==> src/rtl/producer_fsm.sv <==
// Two-lane burst producer.
// On an accepted start it captures base/stride/count and generates the
// arithmetic sequence base + k*stride. Items go one per cycle into two
// valid/ready output lanes. Lane choice is round-robin, with fallback to
// the other lane when the preferred one is stalled. An abort stops further
// issue, and items already in the lanes are still delivered.
module producer_fsm #(
    parameter int DATA_W = 32,
    parameter int CNT_W  = 16
) (
    input  logic              clk,
    input  logic              reset,
    input  logic              start,
    input  logic              abort,
    input  logic [DATA_W-1:0] base,
    input  logic [DATA_W-1:0] stride,
    input  logic [CNT_W-1:0]  count,
    output logic [DATA_W-1:0] pipeline1_inputs,
    output logic [DATA_W-1:0] pipeline2_inputs,
    output logic [1:0]        valid,
    input  logic [1:0]        ready,
    output logic              busy,
    output logic              done,
    output logic              aborted,
    output logic [CNT_W-1:0]  issued
);

    typedef enum logic [1:0] {
        IDLE  = 2'd0,
        ISSUE = 2'd1,
        DRAIN = 2'd2,
        DONE  = 2'd3
    } state_t;

    state_t            r_state;
    state_t            w_state_next;

    logic [DATA_W-1:0] r_acc;
    logic [DATA_W-1:0] r_stride;
    logic [CNT_W-1:0]  r_count;
    logic [CNT_W-1:0]  r_issued;
    logic [DATA_W-1:0] r_lane0;
    logic [DATA_W-1:0] r_lane1;
    logic [1:0]        r_valid;
    logic              r_rr;
    logic              r_aborted;
    logic              r_busy;
    logic              r_done;

    logic [1:0]        w_free;
    logic [1:0]        w_xfer;
    logic [CNT_W-1:0]  w_issued_inc;
    logic              w_accept;
    logic              w_load;
    logic              w_load_lane;
    logic              w_abort_hit;

    // A lane can take a new item if it is empty or its current item leaves this cycle.
    assign w_free       = ~r_valid | ready;
    assign w_xfer       = r_valid & ready;
    assign w_issued_inc = r_issued + {{(CNT_W-1){1'b0}}, 1'b1};

    // Next-state and issue decisions. Abort wins over any load in the same cycle.
    always_comb begin
        w_state_next = r_state;
        w_accept     = 1'b0;
        w_load       = 1'b0;
        w_load_lane  = 1'b0;
        w_abort_hit  = 1'b0;
        case (r_state)
            IDLE: begin
                if (start) begin
                    w_accept = 1'b1;
                    if (count == {CNT_W{1'b0}}) begin
                        w_state_next = DONE;
                    end else begin
                        w_state_next = ISSUE;
                    end
                end else begin
                    w_state_next = IDLE;
                end
            end
            ISSUE: begin
                if (abort) begin
                    w_abort_hit  = 1'b1;
                    w_state_next = DRAIN;
                end else if (w_free[r_rr]) begin
                    w_load      = 1'b1;
                    w_load_lane = r_rr;
                end else if (w_free[~r_rr]) begin
                    w_load      = 1'b1;
                    w_load_lane = ~r_rr;
                end else begin
                    w_load = 1'b0;
                end
                if (w_load && (w_issued_inc == r_count)) begin
                    w_state_next = DRAIN;
                end else begin
                    w_state_next = w_state_next;
                end
            end
            DRAIN: begin
                if (&w_free) begin
                    w_state_next = DONE;
                end else begin
                    w_state_next = DRAIN;
                end
            end
            DONE: begin
                w_state_next = IDLE;
            end
            default: begin
                w_state_next = IDLE;
            end
        endcase
    end

    // State register.
    always_ff @(posedge clk) begin
        if (reset) begin
            r_state <= IDLE;
        end else begin
            r_state <= w_state_next;
        end
    end

    // Burst configuration, running data accumulator, issue count and round-robin pointer.
    always_ff @(posedge clk) begin
        if (reset) begin
            r_acc     <= {DATA_W{1'b0}};
            r_stride  <= {DATA_W{1'b0}};
            r_count   <= {CNT_W{1'b0}};
            r_issued  <= {CNT_W{1'b0}};
            r_rr      <= 1'b0;
            r_aborted <= 1'b0;
        end else begin
            if (w_accept) begin
                r_acc     <= base;
                r_stride  <= stride;
                r_count   <= count;
                r_issued  <= {CNT_W{1'b0}};
                r_aborted <= 1'b0;
            end
            if (w_load) begin
                r_acc    <= r_acc + r_stride;
                r_issued <= w_issued_inc;
                r_rr     <= ~w_load_lane;
            end
            if (w_abort_hit) begin
                r_aborted <= 1'b1;
            end
        end
    end

    // Lane registers: load sets valid, a transfer without reload clears it, a stall holds.
    always_ff @(posedge clk) begin
        if (reset) begin
            r_lane0 <= {DATA_W{1'b0}};
            r_lane1 <= {DATA_W{1'b0}};
            r_valid <= 2'b00;
        end else begin
            if (w_load && (w_load_lane == 1'b0)) begin
                r_lane0    <= r_acc;
                r_valid[0] <= 1'b1;
            end else if (w_xfer[0]) begin
                r_valid[0] <= 1'b0;
            end
            if (w_load && (w_load_lane == 1'b1)) begin
                r_lane1    <= r_acc;
                r_valid[1] <= 1'b1;
            end else if (w_xfer[1]) begin
                r_valid[1] <= 1'b0;
            end
        end
    end

    // Status flags registered from the next state so they line up with the state register.
    always_ff @(posedge clk) begin
        if (reset) begin
            r_busy <= 1'b0;
            r_done <= 1'b0;
        end else begin
            r_busy <= (w_state_next != IDLE);
            r_done <= (w_state_next == DONE);
        end
    end

    assign pipeline1_inputs = r_lane0;
    assign pipeline2_inputs = r_lane1;
    assign valid            = r_valid;
    assign busy             = r_busy;
    assign done             = r_done;
    assign aborted          = r_aborted;
    assign issued           = r_issued;

endmodule

==> config.mk <==
export PLATFORM = ihp-sg13g2
export DESIGN_NAME = producer_fsm
export DESIGN_NICKNAME = d
export VERILOG_FILES = /design/src/rtl/producer_fsm.sv
export SDC_FILE = /design/constraint.sdc
export NUM_CORES = 1
export LEC_CHECK = 0
export BUFFER_PORTS_ARGS = -buffer_cell sg13g2_buf_2
export CORE_MARGIN = 20
export CORE_UTILIZATION = 50
export DETAILED_ROUTE_END_ITERATION = 8
export PLACE_DENSITY = 0.76
export SKIP_LAST_GASP = 1
export SYNTH_ARGS = -nofsm -noshare
export SYNTH_HDL_FRONTEND = slang
export SYNTH_SLANG_ARGS = --single-unit
==> constraint.sdc <==
create_clock -name clk -period 1.7 [get_ports clk]
set_input_delay 0.34 -clock clk [delete_from_list [all_inputs] [get_ports clk]]
set_output_delay 0.34 -clock clk [all_outputs]
set_load 0.005 [all_outputs]
==> results.md, run 1 <==
- Max_slew headroom: 86.84%
- H-tree lvl count: 5
- Post-synthesis register bit count: 168
- Slew @ Worst Pin: 0.3301 ns
- Skew-Pair Late Insertion Delay: 0.37 ns
- Gr usage total: 10.65%
- Vias in the first global route: 9941
- CP max FO: 4
- Die Wd: 230.5 um
- Post-synthesis cell area: 0.01815 mm2
- Failing checks: fanout limit, setup timing
- Top_reg_cell synth: dfrbpq_1
- Pwr/cell area: 464.4 mW/mm2
- IO Count: 171
- Mean Syn Cell Area: 14.59 um2
- Area growth, synth to finish: 30.00%
- Post-layout util: 67.01%
- Max-fanout violation count: 1
- CTS Hold Bufs: 0
- CP startpoint kind: flop
- Critical path class: reg -> reg
- Core Rows: 49
- Setup slack after layout: -0.3291 ns
- Routed Wire Length: 43.87 mm
- Largest net degree at the start of global routing: 17
- WL per Instance: 24.44 um
- Via count: 10180
- # DRC: 0
- Worst Hold Class: in -> reg
- Core area: 0.03521 mm2
- Synth Warn #: 1
- Unrepaired setup endpoints after global routing: yes
- Num CTS Buffers: 49
- Clock root buffer: buf_8
- Max Cap Viol: 0
- Top cells by area, synth: dfrbpq_1 (45%), nand2_1 (11%), a21oi_1 (9.2%)
- CP Data Arrival Time: 2.26 ns
- First drt pass iteration count: 5
- CTS Sinks: 168
- Area leader, netlist: dfrbpq_1
- Most common cell in the synthesized netlist: nand2_1
- CTS Buffer Depth: 3
- GPL Wtd Cong: 0.5559
- Fraction of layout cells with a size suffix above 1: 17.49%
- Cell variety after synth: 36
- GRT overflow: 0
- WHS Path Cells: 3
- Port bufs: 170
- CTS tree: done
- CP Capture Type: flop
- First-pass GRT wire length: 66.86 mm
- Gate Count Post-Synth: 1244
- Min Tclk post-route: 2.029 ns
- Final hold vios: 0
- # diodes: 0
- Iteration-0 DRC Markers: 635
- Initial Utilization: 51.55%
- Leak: 855.6 nW
- Tapcell Cnt: 0
- Status: finished with violations
- Detailed Place HPWL: 33.71 mm
- Post-synth top cells: nand2_1 (287), a21oi_1 (184), dfrbpq_1 (168)
- Clk slew on worst S/H paths: 0.03 ns
- Antenna viol nets, final: 0
- Max Fclk: 0.4928 GHz
- Initial antenna violation count: 0
- Die height: 230.5 um
- Setup TNS: -3.611 ns
- DR vias/cell: 5.672
- Worst vdd ir: 7.922 mV
- Post-synth top area share: 45.35%
- R2R cell count: 12
- Layout fillers: 1807
- Clock Skew: 0.007655 ns
- Slew Viols, Final: 0
- Register area share after synthesis: 45.35%
- Fin crit share: 119.4%
- Final setup viols: 21
- Nets: 1875
- Required time worst endpoint: 1.93 ns
- Die area: 0.05314 mm2
[path summary, 6_finish.rpt]
kind	from	to	slack [ns]
worst max-delay path	r_stride[9]$_SDFFE_PP0P_	r_acc[31]$_SDFFE_PP0P_	-0.33
worst min-delay path	stride[19]	r_stride[19]$_SDFFE_PP0P_	0.14
worst max register to register	r_stride[9]$_SDFFE_PP0P_	r_acc[31]$_SDFFE_PP0P_	-0.33
worst min register to register	pipeline2_inputs[15]$_SDFFE_PP0P_	pipeline2_inputs[15]$_SDFFE_PP0P_	0.29
[flip-flops by register name, indices dropped and copies added, names as in the netlist]
name / flops
r_acc: 32
pipeline2_inputs: 32
r_count: 16
valid: 2
r_stride: 32
r_state: 2
issued: 16
done: 1
aborted: 1
r_rr: 1
pipeline1_inputs: 32
busy: 1
[through the flow]
step           worst slack (ns)  hold WS [ns]  area [um2]  total power [mW]  std cells
2_1_floorplan           -0.1099        0.2855       19400             6.408       1411
5_1_grt                 -0.4303        0.1040       23590             11.30       1795
6_report                -0.3291        0.1367       23590             10.96       1795
3_3_place_gp            -0.1908        0.2856       21640             6.764       1704
4_1_cts                 -0.2994        0.1070       23470             10.95       1790
3_5_place_dp            -0.2566        0.2887       21640             6.793       1704
[metal layers]
metal   wire length [um]  up-vias  track usage [%]
Metal3             18360      335            16.02
Metal2             23340     4588            27.44
Metal5                 0        -                0
Metal1                 -     5259                -
Metal4              2171        0           0.4232
[what timing repair did]
| item | 4_1_cts | 5_1_grt |
|---|---|---|
| pin swaps | 43 | 57 |
| gates resized for setup | 21 | 22 |
| setup endpoints to repair | 20 | 28 |
| setup buffers | 30 | 17 |
[power by group]
| group | internal [mW] | total, mW | switching (mW) |
|---|---|---|---|
| clock | 2.80 | 4.13 | 1.33 |
| sequential | 5.58 | 5.68 | 0.0938 |
| combinational | 0.450 | 1.14 | 0.694 |
[final cells by class]
| type | instances | area, um2 | area share [%] |
|---|---|---|---|
| multi-input cells | 921 | 8582 | 36.38 |
| flip-flops and latches | 168 | 8252 | 34.98 |
| clock inverters | 8 | 43.55 | 0.1846 |
| clock buffers | 49 | 1504 | 6.375 |
| tie cells | 168 | 1219 | 5.168 |
| inverters | 26 | 143.3 | 0.6076 |
| repair buffers | 455 | 3848 | 16.31 |
[critical path: stages, from the launching register on]
cell,delay [ns]
dfrbpq_2,0.19
xnor2_1,0.11
or4_2,0.25
nor4_2,0.18
nor4_2,0.12
a221oi_1,0.18
or4_1,0.13
a22oi_1,0.12
o21ai_1,0.20
a21o_1,0.16
buf_2,0.08
a21oi_2,0.05
nor4_2,0.11
[layout by cell type (no fill, tap or decap), types with 7 or more instances in the layout]
cell and instances:
a21o_1 20, o21ai_1 74, a21oi_1 178, nor2_1 85
nor2_2 7, a221oi_1 24, nor3_1 23, nand3b_1 8
buf_8 41, inv_1 33, and2_1 22, nand2b_1 15
nor2b_1 7, dfrbpq_2 12, nor4_1 7, nand2_1 284
xor2_1 16, buf_1 233, nor4_2 8, tiehi 168
xnor2_1 37, or2_1 16, a22oi_1 28, buf_2 209
a21oi_2 7, dfrbpq_1 156, nand4_1 8, buf_16 16
nand3_1 18
[cells by family after synthesis]
logic type / Yosys count / share of synthesized area, %
xor+xnor: 53 / 4.239
compound gates: 331 / 17.97
other cells: 1 / 0.03999
mux: 3 / 0.3000
buf+inv: 154 / 7.889
simple gates: 534 / 24.21
flops: 168 / 45.35
(Power assumes the default switching activity.)
==> run 2, diff against run 1 <==
Settings changed: CTS_CLUSTER_SIZE set to 8, MAX_ROUTING_LAYER set to Metal4.
==> results.md, run 2 (synthesis gave the netlist of run 1 again) <==
- Worst Hold Class: in -> reg
- Area growth, synth to finish: 29.99% (about the same)
- Max Fclk: 0.4896 GHz (-0.65%)
- CTS Sinks: 168 (unchanged)
- Final hold slack: 0.1409 ns (+0.004154 ns)
- Fin crit share: 120.1% (+0.78 points)
- R2R cell count: 14 (+2)
- WHS Path Cells: 3 (unchanged)
- Required time worst endpoint: 1.94 ns (about the same)
- Area of the multi-input gates: 0.008582 mm2 (unchanged)
- CTS Hold Bufs: 0 (unchanged)
- Reg area: 0.008252 mm2 (unchanged)
- H-tree lvl count: 5 (unchanged)
- Routed wl Metal3: 18.41 mm (+0.29%)
- Clk slew on worst S/H paths: 0.03 ns (about the same)
- Antenna viol nets, final: 0 (unchanged)
- Most frequent CP cell: o21ai_1
- # DRC: 0 (unchanged)
- Initial Utilization: 51.55% (unchanged)
- CTS tree: done
- Num CTS Buffers: 49 (unchanged)
- Layout fillers: 1816 (+0.50%)
- # diodes: 0 (unchanged)
- Max Cap Viol: 0 (unchanged)
- Slew Viols, Final: 0 (unchanged)
- CP max FO: 3 (-1)
- Fraction of layout cells with a size suffix above 1: 17.33% (-0.17 points)
- Skew-Pair Late Insertion Delay: 0.37 ns (about the same)
- CP startpoint kind: flop
- CP Data Arrival Time: 2.28 ns (+0.02 ns)
- Routed Wire Length: 43.92 mm (about the same)
- Setup slack after layout: -0.3423 ns (-0.01322 ns)
- Port bufs: 170 (unchanged)
- Vias in the first global route: 10000 (+0.61%)
- Unrepaired setup endpoints after global routing: yes
- Failing checks: fanout limit, setup timing
- Clock Skew: 0.006189 ns (-0.001466 ns)
- Min Tclk post-route: 2.042 ns (+0.01322 ns)
- Wire length on Metal4: 2.212 mm (+1.9%)
- Iteration-0 DRC Markers: 649 (+2.2%)
- WL Metal2: 23.29 mm (-0.22%)
- First-pass GRT wire length: 67.10 mm (+0.37%)
- Reg2reg setup slack: -0.34 ns (about the same)
- Final setup viols: 21 (unchanged)
- Die area: 0.05314 mm2 (unchanged)
- First drt pass iteration count: 7 (+2)
- Clock root buffer: buf_8
- Final hold vios: 0 (unchanged)
- DP Area: 0.02164 mm2 (unchanged)
- Hold path start: stride[19]
- Core Rows: 49 (unchanged)
- R2r startpoint: r_stride[1]$_SDFFE_PP0P_
- Detailed Place HPWL: 33.71 mm (unchanged)
- DR vias/cell: 5.670 (about the same)
- Max-fanout violation count: 1 (unchanged)
- Tapcell Cnt: 0 (unchanged)
- Post-route design area: 0.02359 mm2 (about the same)
- GPL Wtd Cong: 0.6926 (+25%)
- Nets: 1875 (unchanged)
- Worst Hold End: r_stride[19]$_SDFFE_PP0P_
- Worst path max stage delay: 0.20 ns (-0.05 ns)
- Max_slew headroom: 87.42% (+0.58 points)
- Critical path class: reg -> reg
- Worst vdd ir: 8.047 mV (+1.6%)
- Pwr/cell area: 464.0 mW/mm2 (about the same)
- Initial antenna violation count: 0 (unchanged)
- IO Count: 171 (unchanged)
- Die Wd: 230.5 um (unchanged)
- Leak: 853.7 nW (-0.22%)
- GRT overflow: 0 (unchanged)
- Die height: 230.5 um (unchanged)
- Status: finished with violations
- Worst r2r dst: r_acc[22]$_SDFFE_PP0P_
- Largest net degree at the start of global routing: 17 (unchanged)
- Most common cell after layout, fill and taps aside: nand2_1
- Slew @ Worst Pin: 0.3155 ns (-0.01453 ns)
- Most frequent cells in the layout: nand2_1 (283), buf_1 (236), buf_2 (206)
- Core area: 0.03521 mm2 (unchanged)
- CP Capture Type: flop
- WL per Instance: 24.47 um (about the same)
- CP cell instances: a22oi_1, o21ai_1, a22oi_1, buf_2, nor2_2, o21ai_1, buf_2, a221oi_1, nor4_2, o21ai_1, buf_1, a21oi_2, mux2_1, o21ai_1
- Gr usage total: 14.75% (+4.1 points)
- Setup WS pre-CTS: -0.2566 ns (unchanged)
- CTS Buffer Depth: 3 (unchanged)
- Slowest CP cell: nor4_2
- Via count: 10180 (-0.049%)
==> run 2: changes by cell type in the layout (fill, tap and decap cells not counted) <==
| cell | delta |
|---|---|
| nor2_2 | -1 |
| nand2_1 | -1 |
| inv_2 | -1 |
| nor2_1 | +1 |
| buf_2 | -3 |
| buf_1 | +3 |
| nand2_2 | +1 |
| inv_4 | +1 |
==> run 2: worst max-delay path: cells and delay by family, from the launching register on <==
kind | cells | cell delay (ns)
compound gates | 8 | 0.93
buf+inv | 3 | 0.38
flops | 1 | 0.19
mux | 1 | 0.18
simple gates | 2 | 0.24
==> run 2: how the worst max path moves through the flow <==
stage	start	slack, ns	endpoint
CTS	r_stride[9]$_SDFFE_PP0P_	-0.30	r_acc[31]$_SDFFE_PP0P_
global route	r_stride[12]$_SDFFE_PP0P_	-0.41	r_acc[30]$_SDFFE_PP0P_
detailed placement	r_stride[9]$_SDFFE_PP0P_	-0.26	r_acc[31]$_SDFFE_PP0P_
finish	r_stride[1]$_SDFFE_PP0P_	-0.34	r_acc[22]$_SDFFE_PP0P_
global placement	r_acc[8]$_SDFFE_PP0P_	-0.19	r_acc[21]$_SDFFE_PP0P_
floorplan	r_acc[0]$_SDFFE_PP0P_	-0.11	r_acc[31]$_SDFFE_PP0P_
==> run 2: metal layers <==
metal / GRT usage, % / vias up / part of all wire (%)
Metal4: 0.4232 / 0 / 5.0
Metal3: 16.09 / 357 / 42
Metal1: - / 5261 / -
Metal5: - / - / 0
Metal2: 27.36 / 4559 / 53
==> run 2: area by class of cell <==
cell class | count | share of cell area, %
Multi-Input combinational cell | 921 | 36.38
Sequential cell | 168 | 34.98
Timing Repair Buffer | 455 | 16.29
Clock buffer | 49 | 6.376
Tie cell | 168 | 5.168
Inverter | 26 | 0.6230
Clock inverter | 8 | 0.1846
==> run 2: power breakdown <==
part	switching, mW	internal [mW]
clock	1.32	2.80
combinational	0.693	0.449
sequential	0.0944	5.58
total	2.11	8.84
==> run 2: what timing repair did <==
item,4_1_cts,5_1_grt
setup buffers,30,17
resized for setup,21,20
pin swaps,43,54
gates cloned,0,0
setup endpoints to repair,20,28
==> run 2: per-stage QoR <==
step           std cells  total power [mW]  TNS, ns  util [%]
2_1_floorplan       1411             6.408  -0.3380         -
4_1_cts             1790             10.95   -3.508     66.67
6_report            1795             10.95   -4.064     67.01
3_5_place_dp        1704             6.793   -2.475     61.46
3_3_place_gp        1704             6.764   -1.586     61.46
5_1_grt             1795             11.30   -5.997     67.01
==> run 3, diff against run 2 <==
--- a/config.mk
+++ b/config.mk
@@ -8,2 +8,3 @@
 export BUFFER_PORTS_ARGS = -buffer_cell sg13g2_buf_2
+export CORE_ASPECT_RATIO = 2
 export CORE_MARGIN = 20
--- a/constraint.sdc
+++ b/constraint.sdc
@@ -3,2 +3,2 @@
 set_output_delay 0.34 -clock clk [all_outputs]
-set_load 0.005 [all_outputs]
+set_load 0.02 [all_outputs]
==> results.md, run 3 (synthesis gave the netlist of run 1 again) <==
- Status: finished with violations
- Failing checks: fanout limit, setup timing
- Initial Utilization: 51.03% (-0.52 points)
- IO Count: 171 (unchanged)
- DP Area: 0.02181 mm2 (+0.81%)
- Slew @ Worst Pin: 0.3027 ns (-0.01278 ns)
- Max_slew headroom: 87.93% (+0.51 points)
- Most frequent cells in the layout: nand2_1 (285), buf_1 (244), buf_2 (216)
- GRT Metal3 Usage: 14.41% (-1.7 points)
- First drt pass iteration count: 4 (-3)
- CTS Sinks: 168 (unchanged)
- Required time worst endpoint: 1.95 ns (about the same)
- Core area: 0.03556 mm2 (+1.0%)
- Port bufs: 170 (unchanged)
- Nets: 1894 (+1.0%)
- Vias in the first global route: 9835 (-1.7%)
- Most common cell after layout, fill and taps aside: nand2_1
- Grt Metal2 use: 30.34% (+3.0 points)
- Grt Metal4 use: 0.6588% (+0.24 points)
- Antenna viol nets, final: 0 (unchanged)
- CP Capture Type: flop
- Routed Wire Length: 43.77 mm (-0.34%)
- WHS Path Cells: 3 (unchanged)
- # DRC: 0 (unchanged)
- CP max FO: 4 (+1)
- Clock root buffer: buf_8
- Layer with the highest usage: Metal2
- Post-route design area: 0.02383 mm2 (+1.0%)
- Final setup viols: 19 (-9.5%)
- Skew-Pair Late Insertion Delay: 0.38 ns (about the same)
- Num CTS Buffers: 49 (unchanged)
- Largest net degree at the start of global routing: 17 (unchanged)
- Max-fanout violation count: 1 (unchanged)
- Min Tclk post-route: 1.989 ns (-0.05333 ns)
- # diodes: 0 (unchanged)
- Die Wd: 174.7 um (-24%)
- CTS Buffer Depth: 3 (unchanged)
- WL per Instance: 24.13 um (-1.4%)
- Die area: 0.05406 mm2 (+1.7%)
- Slew Viols, Final: 0 (unchanged)
- Iteration-0 DRC Markers: 625 (-3.7%)
- Setup slack after layout: -0.2890 ns (+0.05333 ns)
- Gr usage total: 15.07% (+0.32 points)
- DP Cell Count: 1726 (+1.3%)
- Leak: 857.4 nW (+0.43%)
- Unrepaired setup endpoints after global routing: yes
- Final Non-Filler Cells: 1814 (+1.1%)
- H-tree lvl count: 5 (unchanged)
- Worst Hold Class: in -> reg
- GPL Wtd Cong: 0.6632 (-4.2%)
- Via count: 10330 (+1.5%)
- DR vias/cell: 5.696 (+0.47%)
- Initial antenna violation count: 0 (unchanged)
- Core Rows: 70 (+43%)
- Pwr/cell area: 461.5 mW/mm2 (-0.54%)
- Max Cap Viol: 0 (unchanged)
- Clk slew on worst S/H paths: 0.03 ns (about the same)
- Clock Skew: 0.01690 ns (+0.01071 ns)
- Die height: 309.4 um (+34%)
- GRT overflow: 0 (unchanged)
- Fin crit share: 117.0% (-3.1 points)
- CP Data Arrival Time: 2.24 ns (-0.04 ns)
- First-pass GRT wire length: 66.88 mm (-0.33%)
- Detailed Place HPWL: 34.80 mm (+3.2%)
- CP startpoint kind: flop
- Worst vdd ir: 16.12 mV (+100%)
- Fraction of layout cells with a size suffix above 1: 18.63% (+1.3 points)
- Area growth, synth to finish: 31.31%
- Critical path class: reg -> reg
- Tapcell Cnt: 0 (unchanged)
- R2R cell count: 15 (+1)
- Setup WS pre-CTS: -0.2213 ns (+0.03522 ns)
- Max Fclk: 0.5028 GHz (+2.7%)
- Final hold vios: 0 (unchanged)
- CTS tree: done
- Final hold slack: 0.1340 ns (-0.006844 ns)
-- run 3: cell types whose count changed in the layout (fill, tap and decap cells not counted), sizes merged --
cell	previous run	this run
buf	504	523
-- run 3: metal layers --
metal   part of all wire, %  vias up  routed length [um]
Metal1                    -     5290                   -
Metal2                   55     4649               24090
Metal3                   39      394               16860
Metal4                  6.4        0                2819
Metal5                    0        -                   0
-- run 3: final cells by class --
cell class              instances  area (um2)
multi-input cells             921        8644
clock buffers                  49        1504
flip-flops and latches        168        8261
tie cells                     168        1219
clock inverters                 8       43.55
inverters                      26       143.3
fillers                      1867       11730
repair buffers                474        4015
-- run 3: repair_timing --
item / 4_1_cts / 5_1_grt
pin swaps: 30 / 58
resized for setup: 25 / 35
setup endpoints to repair: 20 / 77
setup buffers: 18 / 19
hold buffers: 0 / 0
-- run 3: worst paths after layout --
check,from,end,slack [ns]
worst max-delay path,r_acc[9]$_SDFFE_PP0P_,r_acc[19]$_SDFFE_PP0P_,-0.29
worst min-delay path,stride[15],r_stride[15]$_SDFFE_PP0P_,0.13
worst max register to register,r_acc[9]$_SDFFE_PP0P_,r_acc[19]$_SDFFE_PP0P_,-0.29
worst min register to register,pipeline1_inputs[5]$_SDFFE_PP0P_,pipeline1_inputs[5]$_SDFFE_PP0P_,0.29
-- run 3: worst max-delay path: stages, from the launching register on --
cell and delay [ns]:
dfrbpq_2 0.19, xnor2_1 0.11, or4_2 0.26, nor4_2 0.20, nor4_2 0.11, buf_1 0.08
a22oi_1 0.11, buf_1 0.10, buf_2 0.08, o21ai_1 0.06, buf_2 0.10, and2_2 0.10
xnor2_1 0.11, o21ai_1 0.10, nand2_1 0.08, a21oi_2 0.07
-- run 3: through the flow --
step	utilization (%)	total power [mW]	TNS [ns]
floorplan	-	6.421	-0.4960
global placement	61.33	6.795	-1.077
detailed placement	61.33	6.829	-2.152
CTS	66.27	10.99	-1.942
global route	67.01	11.34	-5.764
finish	67.01	11.00	-3.276
-- run 3: report_power, final --
part           internal, mW  switching, mW  total [mW]
sequential             5.59         0.0982        5.68
clock                  2.81           1.34        4.14
combinational         0.462          0.708        1.17
total                  8.85           2.14        11.0
